[src/rtl/mano_core_p.sv]
// Mano basic computer core: multi-cycle FSM sequencer plus datapath, external word memory, handshaked char I/O.
// Latency: one cycle per FSM state plus memory wait states; direct LDA on 0-wait memory takes 5 cycles.
// Backpressure: every memory state stalls until mem_ack; I/O flows through FGI/FGO ready/valid flags.
// Ports: mclk/mrst clock and async active-low reset; mem_* req/ack memory port (bit DATA_W = even parity);
//   inpr_*/outr_* character I/O; halted/fault status; dbg_pc/dbg_ac register observation.
module mano_core_p #(
  parameter int unsigned  ADDR_W    = 12,
  parameter int unsigned  IO_W      = 8,
  parameter bit           PARITY_EN = 1'b1,
  parameter int unsigned  RESET_PC  = 0,
  localparam int unsigned DATA_W    = ADDR_W + 4
) (
  input  logic              mclk,
  input  logic              mrst,
  output logic              mem_req,
  output logic              mem_we,
  output logic [ADDR_W-1:0] mem_addr,
  output logic [DATA_W:0]   mem_wdata,
  input  logic [DATA_W:0]   mem_rdata,
  input  logic              mem_ack,
  input  logic [IO_W-1:0]   inpr_data,
  input  logic              inpr_valid,
  output logic              inpr_ready,
  output logic [IO_W-1:0]   outr_data,
  output logic              outr_valid,
  input  logic              outr_ready,
  output logic              halted,
  output logic              fault,
  output logic [ADDR_W-1:0] dbg_pc,
  output logic [DATA_W-1:0] dbg_ac
);

  localparam logic [3:0] S_FETCH = 4'd0;
  localparam logic [3:0] S_IRD   = 4'd1;
  localparam logic [3:0] S_DEC   = 4'd2;
  localparam logic [3:0] S_IND   = 4'd3;
  localparam logic [3:0] S_RD    = 4'd4;
  localparam logic [3:0] S_EXEC  = 4'd5;
  localparam logic [3:0] S_WB    = 4'd6;
  localparam logic [3:0] S_INT   = 4'd7;
  localparam logic [3:0] S_REG   = 4'd8;
  localparam logic [3:0] S_HALT  = 4'd9;
  localparam logic [3:0] S_FAULT = 4'd10;

  localparam logic [2:0] OP_AND = 3'd0;
  localparam logic [2:0] OP_ADD = 3'd1;
  localparam logic [2:0] OP_LDA = 3'd2;
  localparam logic [2:0] OP_STA = 3'd3;
  localparam logic [2:0] OP_BUN = 3'd4;
  localparam logic [2:0] OP_BSA = 3'd5;
  localparam logic [2:0] OP_ISZ = 3'd6;
  localparam logic [2:0] OP_RIO = 3'd7;

  logic [3:0]        state;
  logic [ADDR_W-1:0] ar, pc;
  logic [DATA_W-1:0] dr, ac, ir, tr;
  logic              e, i_bit, ien, fgi, fgo;
  logic [IO_W-1:0]   inpr, outr;

  logic [2:0]        opcode;
  logic [11:0]       fld;
  logic              fld_1hot, skip, rd_state, par_err, exec_wr;
  logic [DATA_W-1:0] wdat;

  assign opcode   = ir[DATA_W-2:ADDR_W];
  assign fld      = ir[ADDR_W-1:ADDR_W-12];
  assign fld_1hot = $onehot(fld);
  assign rd_state = (state == S_IRD) || (state == S_IND) || (state == S_RD);
  // An odd-parity read is caught in the ack cycle, so the bad word never reaches a register.
  assign par_err  = PARITY_EN && rd_state && mem_ack && (^mem_rdata);
  assign exec_wr  = (state == S_EXEC) && ((opcode == OP_STA) || (opcode == OP_BSA));

  // Skip conditions for register-reference (I=0) and I/O (I=1) instructions; a non one-hot field never skips.
  assign skip = fld_1hot && (i_bit ? ((fld[9] && fgi) || (fld[8] && fgo))
                                   : ((fld[4] && !ac[DATA_W-1]) || (fld[3] && ac[DATA_W-1]) ||
                                      (fld[2] && (ac == '0)) || (fld[1] && !e)));

  // Memory port is decoded from state so an async reset drops mem_req immediately.
  always_comb begin
    mem_req  = 1'b0;
    mem_we   = 1'b0;
    mem_addr = ar;
    wdat     = ac;
    case (state)
      S_IRD, S_IND, S_RD: mem_req = 1'b1;
      S_EXEC: begin
        mem_req = exec_wr;
        mem_we  = exec_wr;
        if (opcode == OP_BSA) wdat = {{(DATA_W-ADDR_W){1'b0}}, pc};
      end
      S_WB: begin
        mem_req = 1'b1;
        mem_we  = 1'b1;
        wdat    = dr;
      end
      S_INT: begin
        mem_req  = 1'b1;
        mem_we   = 1'b1;
        mem_addr = '0;
        wdat     = tr;
      end
      default: ;
    endcase
  end

  assign mem_wdata  = {PARITY_EN & (^wdat), wdat};
  assign inpr_ready = ~fgi;
  assign outr_valid = ~fgo;
  assign outr_data  = outr;
  assign halted     = (state == S_HALT);
  assign dbg_pc     = pc;
  assign dbg_ac     = ac;

  always_ff @(posedge mclk or negedge mrst) begin
    if (!mrst) begin
      state <= S_FETCH;
      pc    <= ADDR_W'(RESET_PC);
      ar    <= '0;
      dr    <= '0;
      ac    <= '0;
      ir    <= '0;
      tr    <= '0;
      e     <= 1'b0;
      i_bit <= 1'b0;
      ien   <= 1'b0;
      fgi   <= 1'b0;
      fgo   <= 1'b1;
      inpr  <= '0;
      outr  <= '0;
      fault <= 1'b0;
    end else if (par_err) begin
      fault <= 1'b1;
      state <= S_FAULT;
    end else if (state != S_FAULT) begin
      // Output acceptance first so an OUT in the same cycle overrides it below.
      if (outr_valid && outr_ready) fgo <= 1'b1;
      case (state)
        S_FETCH: begin
          if (ien && (fgi || fgo)) begin
            tr    <= {{(DATA_W-ADDR_W){1'b0}}, pc};
            state <= S_INT;
          end else begin
            ar    <= pc;
            state <= S_IRD;
          end
        end
        S_IRD: if (mem_ack) begin
          ir    <= mem_rdata[DATA_W-1:0];
          pc    <= pc + ADDR_W'(1);
          state <= S_DEC;
        end
        S_DEC: begin
          ar    <= ir[ADDR_W-1:0];
          i_bit <= ir[DATA_W-1];
          if (opcode == OP_RIO)                                     state <= S_REG;
          else if (ir[DATA_W-1])                                    state <= S_IND;
          else if (opcode inside {OP_BUN, OP_STA, OP_BSA})          state <= S_EXEC;
          else                                                      state <= S_RD;
        end
        S_IND: if (mem_ack) begin
          ar    <= mem_rdata[ADDR_W-1:0];
          state <= (opcode inside {OP_BUN, OP_STA, OP_BSA}) ? S_EXEC : S_RD;
        end
        S_RD: if (mem_ack) begin
          dr    <= mem_rdata[DATA_W-1:0];
          state <= S_EXEC;
        end
        S_EXEC: begin
          state <= S_FETCH;
          case (opcode)
            OP_AND: ac <= ac & dr;
            OP_ADD: {e, ac} <= {1'b0, ac} + {1'b0, dr};
            OP_LDA: ac <= dr;
            OP_BUN: pc <= ar;
            OP_STA: if (!mem_ack) state <= S_EXEC;
            OP_BSA: if (mem_ack) pc <= ar + ADDR_W'(1); else state <= S_EXEC;
            OP_ISZ: begin
              dr    <= dr + DATA_W'(1);
              state <= S_WB;
            end
            default: ;
          endcase
        end
        S_WB: if (mem_ack) begin
          if (dr == '0) pc <= pc + ADDR_W'(1);
          state <= S_FETCH;
        end
        S_INT: if (mem_ack) begin
          pc    <= ADDR_W'(1);
          ien   <= 1'b0;
          state <= S_FETCH;
        end
        S_REG: begin
          state <= S_FETCH;
          if (skip) pc <= pc + ADDR_W'(1);
          if (fld_1hot && !i_bit) begin
            if (fld[11]) ac <= '0;
            if (fld[10]) e  <= 1'b0;
            if (fld[9])  ac <= ~ac;
            if (fld[8])  e  <= ~e;
            if (fld[7]) begin
              ac <= {e, ac[DATA_W-1:1]};
              e  <= ac[0];
            end
            if (fld[6]) begin
              ac <= {ac[DATA_W-2:0], e};
              e  <= ac[DATA_W-1];
            end
            if (fld[5])  ac <= ac + DATA_W'(1);
            if (fld[0])  state <= S_HALT;
          end else if (fld_1hot) begin
            if (fld[11]) begin
              ac[IO_W-1:0] <= inpr;
              fgi          <= 1'b0;
            end
            if (fld[10]) begin
              outr <= ac[IO_W-1:0];
              fgo  <= 1'b0;
            end
            if (fld[7]) ien <= 1'b1;
            if (fld[6]) ien <= 1'b0;
          end
        end
        S_HALT:  state <= S_HALT;
        default: state <= S_FETCH;
      endcase
      // A character offered while ready was high is always taken, even if INP cleared FGI this cycle.
      if (inpr_valid && inpr_ready) begin
        inpr <= inpr_data;
        fgi  <= 1'b1;
      end
    end
  end

endmodule
[config.mk]
export PLATFORM = asap7
export DESIGN_NAME = mano_core_p
export DESIGN_NICKNAME = d
export VERILOG_FILES = /design/src/rtl/mano_core_p.sv
export SDC_FILE = /design/constraint.sdc
export NUM_CORES = 1
export LEC_CHECK = 0
export ABC_AREA = 1
export BUFFER_PORTS_ARGS = -buffer_cell BUFx2_ASAP7_75t_R
export CAP_MARGIN = 20
export CORE_ASPECT_RATIO = 1.2
export CORE_MARGIN = 1.2
export CORE_UTILIZATION = 60
export CORNER = BC
export DETAILED_ROUTE_END_ITERATION = 10
export GPL_TIMING_DRIVEN = 0
export PLACE_DENSITY_LB_ADDON = 0.3
export SLEW_MARGIN = 20
export SYNTH_ARGS = -nofsm -noshare
export SYNTH_HDL_FRONTEND = slang
export SYNTH_SLANG_ARGS = --single-unit
[constraint.sdc]
# times in ps, capacitances in fF
create_clock -name mclk -period 750 [get_ports mclk]
set_input_delay 150 -clock mclk [delete_from_list [all_inputs] [get_ports mclk]]
set_output_delay 150 -clock mclk [all_outputs]
set_load 0.5 [all_outputs]
# After elaboration in Yosys (flattened, before gate mapping)
# Cells that the tools add are included.
[word_totals]
out_inout_bits = 71
ff_bits = 110
[op_classes]
n_eq_ne = 44
reduce_logical = 59
n_mux = 69
n_bitwise = 7
n_addsub = 16
[op_table]
columns = ["operator", "n"]
rows = [
  ["$mux 16", 8],
  ["$mux 12", 9],
  ["$pmux 16 s3", 2],
  ["$pmux 16 s2", 2],
  ["$pmux 12 s5", 1],
  ["$mux 4", 9],
  ["$pmux 12 s3", 1],
  ["$pmux 4 s9", 1],
  ["$add 16x1->16 const B", 2],
  ["$logic_not 16->1", 2],
  ["$mux 8", 4],
  ["$add 12x1->12 const B", 2],
  ["$pmux 12 s2", 1],
  ["$reduce_and 6->1", 4],
  ["$mux 1", 23],
  ["$ne 2x2->1 const B", 11],
  ["$ne 3x3->1 const B", 7],
  ["$add 16x16->17", 1],
  ["$reduce_xor 17->1", 1],
  ["$and 16x16->16", 1],
  ["$eq 4x3->1 const B", 4],
  ["$not 16->16", 1],
  ["$reduce_xor 16->1", 1],
  ["$reduce_and 5->1", 3],
  ["other kinds (35)", 94],
]

# Logic depth before layout (Yosys ltp)
# Gate-level depths: netlist of the first run.
[depth]
depth_word = 10
mapped_depth = 17

# Worst setup path before layout of the first run
# No wires, ideal clock.
[synth_path]
path_type = "reg-to-output"
start = "register state[0]"
end = "output mem_wdata[16]"
arrival_ps = 281.8
path_stages_with_launch = 12
setup_slack_ps = 318.2
path_cell_list = "DFFASRHQNx1 -> INVx2 -> AND3x1 -> AO21x1 -> INVx1 -> BUFx3 -> AO32x1 -> BUFx2 -> XOR2x2 -> XOR2x2 -> XOR2x2 -> XOR2x1"
[synth_between]
elab_chain_len = 3
word_cells_on_any_way = 5
cone_classes = "eq/ne (3); mux (1); reduce/logical (1)"
[synth_rtl]
columns = ["item", "line_no", "source"]
rows = [
  ["from (decl)", "54", "logic [3:0] state;"],
  ["from (signal assigned)", "162", "state <= (opcode inside {OP_BUN, OP_STA, OP_BSA}) ? S_EXEC : S_RD;"],
  ["$eq 4x3->1", "84", "case (state)"],
  ["$pmux 16 s3 *", "84", ""],
  ["net mem_wdata[13]", "18", "output logic [DATA_W:0] mem_wdata,"],
  ["$reduce_xor 16->1 *", "106", "assign mem_wdata = {PARITY_EN & (^wdat), wdat};"],
  ["to (decl)", "18", ""],
]
# The timed path passes the listed nets; every way through them passes the cells marked *.

# Worst setup path after layout of the first run
[layout_path]
start = "register state[0]"
end = "output mem_wdata[16]"
[layout_between]
elab_chain_len = 3
word_cells_on_any_way = 5
cone_classes = "eq/ne (3); mux (1); reduce/logical (1)"
[layout_rtl]
columns = ["item", "line_no"]
rows = [
  ["$eq 4x3->1", "84"],
  ["$pmux 16 s3 *", "84"],
  ["$reduce_xor 16->1 *", "106"],
]
# Every way passes the cells marked *; elsewhere a longest branch is shown, timed or not.

==> flow_metrics.py, run 1 <==
metrics = {
    "floorplanning": {
        "start_util_pct": 61.4,
        "die_x_um": 16.6,
        "die_area_um2": 322,
        "core_um2": 236,
        "die_y_um": 19.4,
        "fp-row-count": 62,
        "ios": 101,
    },
    "placed_design": {
        "place_congestion": 0.656,
        "portBuffers": 99,
        "place_hpwl_um": 3100,
    },
    "layout": {
        "num_antenna_cells": 0,
        "nets": 1423,
        "drive_above_1_share_pct": 29.2,
        "regArea_um2": 41.7,
        "nFillCells": 1340,
        "layout_commonest_cell": "BUFx2",
        "final_cell_mix": "BUFx2 (164), NOR2x1 (135), INVx1 (129), AO21x1 (117)",
        "multi_input_area_um2": 89.1,
        "syn2layout_area_growth_pct": 12.5,
        "post-route-util_pct": 69.1,
    },
    "cts": {
        "cts-resized-gates": 0,
        "h-tree-depth": 3,
        "hold_buffers": 0,
        "numClockSinks": 110,
        "numCtsBuffers": 9,
        "worstSkewPairLatency_ps": 54,
        "clk_pin_slew_ps": 22,
        "cts_root_buf": "BUFx4",
        "cts_buffer_depth": 2,
        "cts_setup_buffers": 0,
        "cts_tree": "done",
    },
    "worst_setup_path": {
        "r2r-start": "ir[7]",
        "worst-path-buf-inv": 5,
        "cp-start-kind": "flop",
        "path_cells": "INVx2 -> AND3x1 -> AO21x1 -> INVx1 -> BUFx3 -> AO32x1 -> BUFx2 -> XOR2x2 -> XOR2x2 -> XOR2x2 -> XOR2x1 -> BUFx2",
        "crit_family": "buffers and inverters",
        "cpMaxStageDelayCell": "DFFASRHQNx1",
        "critPathLaunch": "state[0]",
        "worstPathRequired_ps": 600,
        "crit_arrival_ps": 402,
        "crit_top_cell": "XOR2x2",
        "critPathKind": "flop to output pin",
        "critPathMaxStageDelay_ps": 67,
        "end_kind": "output pin",
        "critPathMaxFanout": 10,
    },
    "pwr": {
        "net-switching-power_mw": 1.08,
        "power_mw": 2.30,
        "leakagePower_nw": 89.9,
        "power_frac_comb_pct": 74.2,
        "intPower_mw": 1.21,
        "pwr-share-clk_pct": 5.9,
        "peakVddDrop_mv": 6.94,
        "swShare_pct": 47.2,
        "seqPwrFrac_pct": 19.9,
        "p_per_area_nw_per_um2": 14100,
    },
    "sta": {
        "finalSetupTns_ps": 0,
        "fmax_mhz": 1810,
        "period_share_pct": 73.6,
        "hold_viol_final": 0,
        "rsz0062_at_grt": "no",
        "clock_skew_ps": 5.43,
        "period_minus_slack_ps": 552,
        "slew_violations": 0,
        "worst_slew_pin_slew_ps": 104,
        "slew_headroom_pct": 67.6,
        "setup_viol": 0,
    },
    "global_routing": {
        "grt_pass1_wl_um": 5750,
        "grt.overflow.total": 0,
        "grt_usage_pct": 14.1,
        "grt_pass1_vias": 10700,
        "grt_max_degree": 45,
    },
    "synth": {
        "async_flop_share_pct": 100,
        "synth_cell_types": 47,
        "netlist_instances": 1170,
        "syn_avg_cell_area_um2": 0.124,
        "yosys_register_bits": 110,
        "yosysSeqAreaShare_pct": 28.8,
        "synth_warnings": 1,
        "netlist_area_um2": 145,
        "synth_ff_type": "DFFASRHQNx1",
    },
    "detailed_routing": {
        "drc_errors": 0,
        "dr_wl_m3_um": 1990,
        "routedWlPerCell_um": 2.52,
        "via_per_inst": 7.87,
        "wl_m2_um": 1140,
        "vias": 12000,
        "drt_iter0_markers": 341,
        "wl_m4_um": 528,
        "first_pass_iters": 4,
        "routed_wl_um": 3820,
        "antenna_left": 0,
    },
    "outcome": {
        "status": "completed",
    },
    "hold_path": {
        "hp-class": "flop to flop",
        "holdCritStartpoint": "fault",
    },
    "job": {
        "max-cap-violations": 0,
    },
}
## layout make-up
class,count,area share (%)
buffer,90,4.62
clock buffer,13,1.06
clock inverter,2,0.0894
inverter,143,3.99
multi-input combinational,826,54.7
sequential,110,25.6
tap,124,2.22
tie,110,2.95
timing repair buffer,101,4.83
## Yosys cell counts (36+ instances only)
| cell type | n | area [µm²] |
|---|---|---|
| AO221x1 | 45 | 6.56 |
| AOI21x1 | 50 | 5.83 |
| OA21x2 | 36 | 3.67 |
| NOR2x1 | 135 | 11.8 |
| XOR2x2 | 53 | 8.50 |
| AO21x1 | 117 | 10.2 |
| NAND2x1 | 102 | 8.92 |
| AND2x2 | 42 | 3.67 |
| BUFx2 | 66 | 4.81 |
| INVx1 | 129 | 5.64 |
| OAI21x1 | 63 | 7.35 |
| DFFASRHQNx1 | 110 | 41.7 |
## metal layers
layer | track usage (%) | part of all wire (%) | up-vias
M2 | 30.5 | 30 | 6470
M4 | 2.19 | 14 | 133
M5 | 4.35 | 4.4 | 2
M7 | 0 | 0 | -
M1 | - | - | 4285
M6 | 0 | 0.078 | 0
M3 | 31.0 | 52 | 1068
## path summary, 6_finish.rpt
kind / to / slack, ps / cells past startpoint
worst max-delay path: mem_wdata[16] / 198 / 12
worst min-delay path: fault / 38 / 1
worst max register to register: outr_data[2] / 418 / 14
worst min register to register: fault / 38 / 1
max in group asynchronous: inpr[7] / 580 / 2
min in group asynchronous: ir[14] / 99 / 1
## through the flow
stage	std cells	cell area [µm²]	hold slack (ps)	setup slack [ps]
floorplan	1279	150	36.0	318
global placement	1502	160	37.4	268
detailed placement	1504	161	37.7	265
CTS	1519	163	38.4	204
global route	1519	163	39.4	193
finish	1519	163	38.3	198
## cells by family (layout without fill, tap and decap cells)
family          Yosys count  after routing  synth area share (%)
other cells               1            110                0.0302
buf+inv                 233            349                  9.68
compound gates          396            396                  30.7
xor+xnor                 65             65                  7.25
flops                   110            110                  28.8
fa+ha+maj                 7              7                 0.735
simple gates            358            358                  22.8
## state kept, by name (all words and copies together) (netlist names)
| register | count |
|---|---|
| dbg_pc | 12 |
| outr_data | 8 |
| tr | 12 |
| e | 1 |
| state | 4 |
| ar | 12 |
| dbg_ac | 16 |
| ir | 16 |
| dr | 16 |
| inpr | 8 |
| ien | 1 |
| fault | 1 |
| fgo | 1 |
| i_bit | 1 |
| fgi | 1 |
## power by group through the flow
stage / combinational [mW] / sequential (mW) / clock (mW)
2_1_floorplan: 1.43 / 0.445 / 0
4_1_cts: 1.69 / 0.456 / 0.135
5_1_grt: 1.77 / 0.463 / 0.141
6_report: 1.71 / 0.457 / 0.135
3_5_place_dp: 1.69 / 0.463 / 0
3_3_place_gp: 1.67 / 0.462 / 0
Note: power is estimated with default switching activity, not from simulation.
==> run 2, diff against run 1 <==
--- a/config.mk
+++ b/config.mk
@@ -5,12 +5,12 @@
 export SDC_FILE = /design/constraint.sdc
 export NUM_CORES = 1
 export LEC_CHECK = 0
-export ABC_AREA = 1
+export ABC_AREA = 0
 export BUFFER_PORTS_ARGS = -buffer_cell BUFx2_ASAP7_75t_R
 export CAP_MARGIN = 20
 export CORE_ASPECT_RATIO = 1.2
 export CORE_MARGIN = 1.2
-export CORE_UTILIZATION = 60
+export CORE_UTILIZATION = 55
 export CORNER = BC
 export DETAILED_ROUTE_END_ITERATION = 10
 export GPL_TIMING_DRIVEN = 0
==> constraint.sdc (replaced) <==
# times in ps, capacitances in fF
create_clock -name mclk -period 480 [get_ports mclk]
set_input_delay 96 -clock mclk [delete_from_list [all_inputs] [get_ports mclk]]
set_output_delay 96 -clock mclk [all_outputs]
set_load 0.5 [all_outputs]
==> run 2 against run 1 <==
Clock power increased by 51%; synthesized area increased by 1.9%; global-route usage decreased by 0.33 points; critical endpoint unchanged; largest power group unchanged.
==> flow_metrics.py, run 2 <==
metrics = {
    "worst_setup_path": {
        "r2r-start": "dbg_ac[1]",
        "worst-path-buf-inv": 4,
        "r2r.worst_path.cells": 13,
        "crit_family": "XOR/XNOR gates",
        "crit_arrival_ps": 367,
        "critPathLaunch": "state[3]",
        "critPathMaxFanout": 10,
        "cpMaxStageDelayCell": "DFFASRHQNx1",
        "critPathKind": "flop to output pin",
        "reg2reg_slack_ps": 112,
        "critPathMaxStageDelay_ps": 48,
        "worst-path-stages": 11,
        "end_kind": "output pin",
        "worstPathRequired_ps": 384,
        "path_cells": "BUFx3 -> INVx2 -> OR3x1 -> OAI21x1 -> BUFx4f -> OA222x2 -> XNOR2x2 -> XOR2x2 -> XOR2x2 -> XNOR2x2 -> BUFx2",
        "cp-start-kind": "flop",
    },
    "layout": {
        "layout_commonest_cell": "BUFx2",
        "drive_above_1_share_pct": 37.3,
        "fin_cells": 1553,
        "num_antenna_cells": 0,
        "final_cell_mix": "BUFx2 (186), AO21x1 (153), INVx1 (117), DFFASRHQNx1 (110), TIEHIx1 (110)",
        "nFillCells": 1451,
        "syn2layout_area_growth_pct": 12.9,
        "nets": 1450,
    },
    "detailed_routing": {
        "wl_m2_um": 1260,
        "dr_wl_m3_um": 2190,
        "highest-signal-layer": "M6",
        "drc_errors": 0,
        "antenna_left": 0,
        "routedWlPerCell_um": 2.65,
        "vias": 12700,
        "via_per_inst": 8.18,
        "wl_m4_um": 491,
        "routed_wl_um": 4110,
        "first_pass_iters": 4,
        "drt_iter0_markers": 418,
    },
    "sta": {
        "setup_viol": 0,
        "slew_headroom_pct": 74.9,
        "period_share_pct": 96.4,
        "hold_viol_final": 0,
        "period_minus_slack_ps": 463,
        "finalSetupTns_ps": 0,
        "fmax_mhz": 2160,
        "rsz0062_at_grt": "no",
        "slew_violations": 0,
        "clock_skew_ps": 5.51,
        "worst_slew_pin_slew_ps": 80.3,
    },
    "synth": {
        "netlist_instances": 1195,
        "synth_commonest_cells": "AO21x1 (153), INVx1 (118), DFFASRHQNx1 (110), OA21x2 (91), BUFx2 (88)",
        "yosysSeqAreaShare_pct": 28.2,
        "synth_warnings": 1,
        "synth_ff_type": "DFFASRHQNx1",
        "netlist_area_um2": 148,
        "synth.most_common_cell": "AO21x1",
        "async_flop_share_pct": 100,
        "synth_top_area_cell": "DFFASRHQNx1",
        "synth_cell_types": 48,
        "syn_avg_cell_area_um2": 0.124,
        "synth_top_area_share_pct": 28.2,
        "yosys_register_bits": 110,
        "synth_area_leaders": "DFFASRHQNx1 (28%), AO21x1 (9.1%), OA21x2 (6.3%), NAND2x1 (5.1%), XNOR2x2 (4.5%)",
    },
    "cts": {
        "clk_pin_slew_ps": 28,
        "worstSkewPairLatency_ps": 55,
        "numClockSinks": 110,
        "h-tree-depth": 3,
        "numCtsBuffers": 9,
        "cts_buffer_depth": 2,
        "cts_root_buf": "BUFx4",
        "cts_tree": "done",
    },
    "floorplanning": {
        "core_um2": 262,
        "fp-row-count": 65,
        "ios": 101,
        "die_x_um": 17.4,
        "die_area_um2": 353,
        "die_y_um": 20.3,
        "start_util_pct": 56.5,
    },
    "global_routing": {
        "grt.overflow.total": 0,
        "grt_max_degree": 48,
        "grt_pass1_wl_um": 6090,
        "grt_usage_pct": 13.8,
        "grt_pass1_vias": 11000,
    },
    "pwr": {
        "intPower_mw": 1.94,
        "power_mw": 3.51,
        "pwr-share-clk_pct": 5.8,
        "leakagePower_nw": 95.0,
        "peakVddDrop_mv": 5.14,
        "swShare_pct": 44.7,
        "p_per_area_nw_per_um2": 21100,
        "net-switching-power_mw": 1.57,
        "power_frac_comb_pct": 74.1,
        "seqPwrFrac_pct": 20.1,
    },
    "placed_design": {
        "place_congestion": 0.640,
        "portBuffers": 100,
        "place_hpwl_um": 3250,
        "dp.cells": 1536,
    },
    "job": {
        "max-cap-violations": 0,
    },
    "outcome": {
        "status": "completed",
    },
    "hold_path": {
        "hp-class": "primary input to async pin",
    },
}
run 2: stage by stage:
step | utilization [%] | worst slack (ps) | hold WS, ps | area, µm²
finish | 63.7 | 17.5 | 41.9 | 167
global route | 63.7 | 6.47 | 40.9 | 167
CTS | 63.7 | 10.5 | 43.3 | 167
detailed placement | 62.8 | 45.9 | 46.0 | 164
global placement | 62.5 | 48.3 | 45.8 | 164
floorplan | - | 96.5 | 43.7 | 152
run 2: worst paths after layout:
| check | end |
|---|---|
| worst min register to register | fault |
| worst max register to register | dbg_ac[14] |
| max in group asynchronous | fgo |
| worst min-delay path | state[3] |
| worst max-delay path | mem_wdata[16] |
| min in group mclk | fault |
run 2: cell families (layout without fill, tap and decap cells):
group           after synthesis  in the layout  synth area share (%)
xor+xnor                     66             66                  7.26
other cells                   1            110                0.0296
flops                       110            110                  28.2
buf+inv                     220            339                  8.88
compound gates              432            432                  32.6
fa+ha+maj                    12             12                  1.17
simple gates                354            354                  21.8
run 2: final cells by class:
| type | instances | area [µm²] | area share, % |
|---|---|---|---|
| Sequential cell | 110 | 41.7 | 25.0 |
| Buffer | 101 | 7.92 | 4.75 |
| Clock buffer | 10 | 1.15 | 0.691 |
| Timing Repair Buffer | 103 | 8.03 | 4.82 |
| Tie cell | 110 | 4.81 | 2.89 |
| Tap cell | 130 | 3.79 | 2.27 |
| Multi-Input combinational cell | 864 | 92.8 | 55.7 |
| Inverter | 119 | 5.25 | 3.15 |
| Clock inverter | 6 | 1.22 | 0.735 |
run 2: per-layer routing:
metal / track usage [%] / up-vias
M3: 31.2 / 1045
M1: - / 4516
M7: 0 / -
M2: 28.8 / 6992
M6: 0 / 0
M4: 2.95 / 150
M5: 3.49 / 4
run 2: power by group through the flow:
stage	clock network, mW	logic [mW]	registers [mW]
floorplan	0	2.18	0.680
global placement	0	2.55	0.713
detailed placement	0	2.58	0.711
CTS	0.204	2.58	0.701
global route	0.214	2.69	0.712
finish	0.204	2.60	0.705
run 2: what timing repair did:
item / 4_1_cts / 5_1_grt
hold buffers: 0 / 0
endpoints found under the hold margin: 0 / 0
setup buffers: 1 / 0
gates resized for setup: 3 / 2
endpoints found under the setup margin: 1 / 1
pin swaps: 1 / 0
cloned: 0 / 0
==> run 3, diff against run 2 <==
--- a/config.mk
+++ b/config.mk
@@ -8,9 +8,11 @@
 export ABC_AREA = 0
 export BUFFER_PORTS_ARGS = -buffer_cell BUFx2_ASAP7_75t_R
 export CAP_MARGIN = 20
+export CELL_PAD_IN_SITES_DETAIL_PLACEMENT = 1
+export CELL_PAD_IN_SITES_GLOBAL_PLACEMENT = 2
 export CORE_ASPECT_RATIO = 1.2
 export CORE_MARGIN = 1.2
-export CORE_UTILIZATION = 55
+export CORE_UTILIZATION = 36
 export CORNER = BC
 export DETAILED_ROUTE_END_ITERATION = 10
 export GPL_TIMING_DRIVEN = 0
==> run 3 against run 2 <==
Cell area grew 0.67%; maximum frequency shrank 0.31%; non-clock buffer count is the same; global-route usage shrank 2.5 points; final cell count grew 2.1%; flip-flop and latch count is the same; count of clock-buffer cells in the layout grew 3; critical path depth is the same; first-iteration DRC count shrank 42%; combinational power grew 2%; largest power group unchanged; highest routed layer is now M5.
==> flow_metrics.py, run 3 (same netlist as run 2, synthesis figures left out) <==
metrics = {
    "outcome": {
        "status": "completed",
    },
    "cts": {
        "hold_buffers": 0,
        "cts_root_buf": "BUFx8",
        "numClockSinks": 110,
        "numCtsBuffers": 9,
        "cts_tree": "done",
        "clk_pin_slew_ps": 17,
        "cts_buffer_depth": 2,
        "h-tree-depth": 3,
        "worstSkewPairLatency_ps": 47,
    },
    "worst_setup_path": {
        "path_cells": "BUFx3 -> INVx2 -> OR3x1 -> OAI21x1 -> BUFx4f -> OA222x2 -> XOR2x2 -> XNOR2x2 -> XOR2x2 -> XNOR2x2 -> BUFx2",
        "crit_family": "XOR/XNOR gates",
        "crit_path_end": "mem_wdata[16]",
        "critPathMaxFanout": 10,
        "worstPathRequired_ps": 384,
        "cp-start-kind": "flop",
        "r2r-start": "dbg_ac[1]",
        "critPathLaunch": "state[3]",
        "worst-path-buf-inv": 4,
        "cpMaxStageDelayCell": "DFFASRHQNx1",
        "critPathMaxStageDelay_ps": 46,
        "crit_arrival_ps": 368,
        "r2r.worst_path.cells": 13,
        "rr_endpoint": "e",
        "reg2reg_slack_ps": 105,
        "worst-path-stages": 11,
        "end_kind": "output pin",
        "critPathKind": "flop to output pin",
    },
    "sta": {
        "rsz0062_at_grt": "no",
        "finalSetupTns_ps": 0,
        "clock_skew_ps": 3.75,
        "fmax_mhz": 2160,
        "period_minus_slack_ps": 464,
        "timing.hold.ws_ps": 47.0,
        "slew_headroom_pct": 68.5,
        "setup_ws_ps": 16.0,
        "hold_viol_final": 0,
        "setup_viol": 0,
        "worst_slew_pin_slew_ps": 101,
        "slew_violations": 0,
        "period_share_pct": 96.7,
    },
    "pwr": {
        "leakagePower_nw": 95.9,
        "peakVddDrop_mv": 6.66,
        "p_per_area_nw_per_um2": 21500,
    },
    "global_routing": {
        "grt_pass1_vias": 11400,
        "grt.overflow.total": 0,
        "grt_use_m4_pct": 1.82,
        "busiest_layer": "M3",
        "gr-usage-m2_pct": 24.3,
        "grt_max_degree": 44,
        "grt_usage_pct": 11.3,
        "use_m3_pct": 25.9,
        "grt_pass1_wl_um": 7070,
    },
    "layout": {
        "nets": 1450,
        "post-route-util_pct": 41.7,
        "syn2layout_area_growth_pct": 13.7,
        "num_antenna_cells": 0,
        "layout_commonest_cell": "BUFx2",
        "drive_above_1_share_pct": 37.3,
        "final_cell_mix": "BUFx2 (187), AO21x1 (153), INVx1 (117), DFFASRHQNx1 (110), TIEHIx1 (110)",
    },
    "detailed_routing": {
        "antenna_left": 0,
        "drt_iter0_markers": 243,
        "first_pass_iters": 5,
        "via_per_inst": 8.07,
        "routedWlPerCell_um": 3.08,
        "drc_errors": 0,
        "routed_wl_um": 4890,
        "vias": 12800,
    },
    "floorplanning": {
        "fp-row-count": 81,
        "die_area_um2": 514,
        "die_x_um": 20.9,
        "ios": 101,
        "start_util_pct": 36.7,
        "core_um2": 403,
        "die_y_um": 24.6,
    },
    "job": {
        "max-cap-violations": 0,
    },
    "placed_design": {
        "portBuffers": 100,
        "place_congestion": 0.617,
        "place_hpwl_um": 3890,
        "dpl_worst_slack_ps": 33.5,
    },
    "hold_path": {
        "min_path_cells": 2,
        "hp-class": "flop to flop",
    },
}
run 3: timing repair:
| action | CTS | global route |
|---|---|---|
| gates resized for setup | 3 | 2 |
| pin swaps | 1 | 0 |
| endpoints found under the setup margin | 1 | 1 |
| setup buffers | 1 | 0 |
run 3: area by class of cell:
type                       count  area [µm²]
fill                        2712         235
sequential                   110        41.7
inverter                     119        5.25
timing repair buffer         103        8.03
clock inverter                 3       0.277
buffer                       101        7.92
multi-input combinational    864        92.8
clock buffer                  13        2.29
tap                          162        4.72
tie                          110        4.81
run 3: layer usage:
layer  vias to the layer above  routed length, µm
M1                        4517                  -
M2                        7476               1800
M3                         699               2650
M4                          93                323
M5                           0                112
M6                           0                  0
M7                           -                  0
run 3: worst min-delay path: cells and delay by family, from the launching register on:
| family | cells | cell delay [ps] |
|---|---|---|
| AO/OA/AOI/OAI | 1 | 14 |
| buffers and inverters | 1 | 7 |
| flip-flops | 1 | 39 |
run 3: worst min-delay path by stage:
stage	from	end	slack, ps
after floorplan	dbg_pc[10]	dbg_pc[10]	44
after global placement	fault	fault	46
after detailed placement	fault	fault	47
after CTS	fault	fault	47
after global routing	mrst	fault	49
final	fault	fault	47
run 3: report_power, final:
part | internal [mW] | switching, mW
Clock | 0.129 | 0.133
Sequential | 0.545 | 0.164
Combinational | 1.33 | 1.31
run 3: stage by stage:
stage                     std cells  total power, mW  cell area, µm²
after global placement         1566             3.33             164
final                          1585             3.61             168
after global routing           1585             3.74             168
after detailed placement       1568             3.35             165
after CTS                      1585             3.61             168
after floorplan                1304             2.86             152
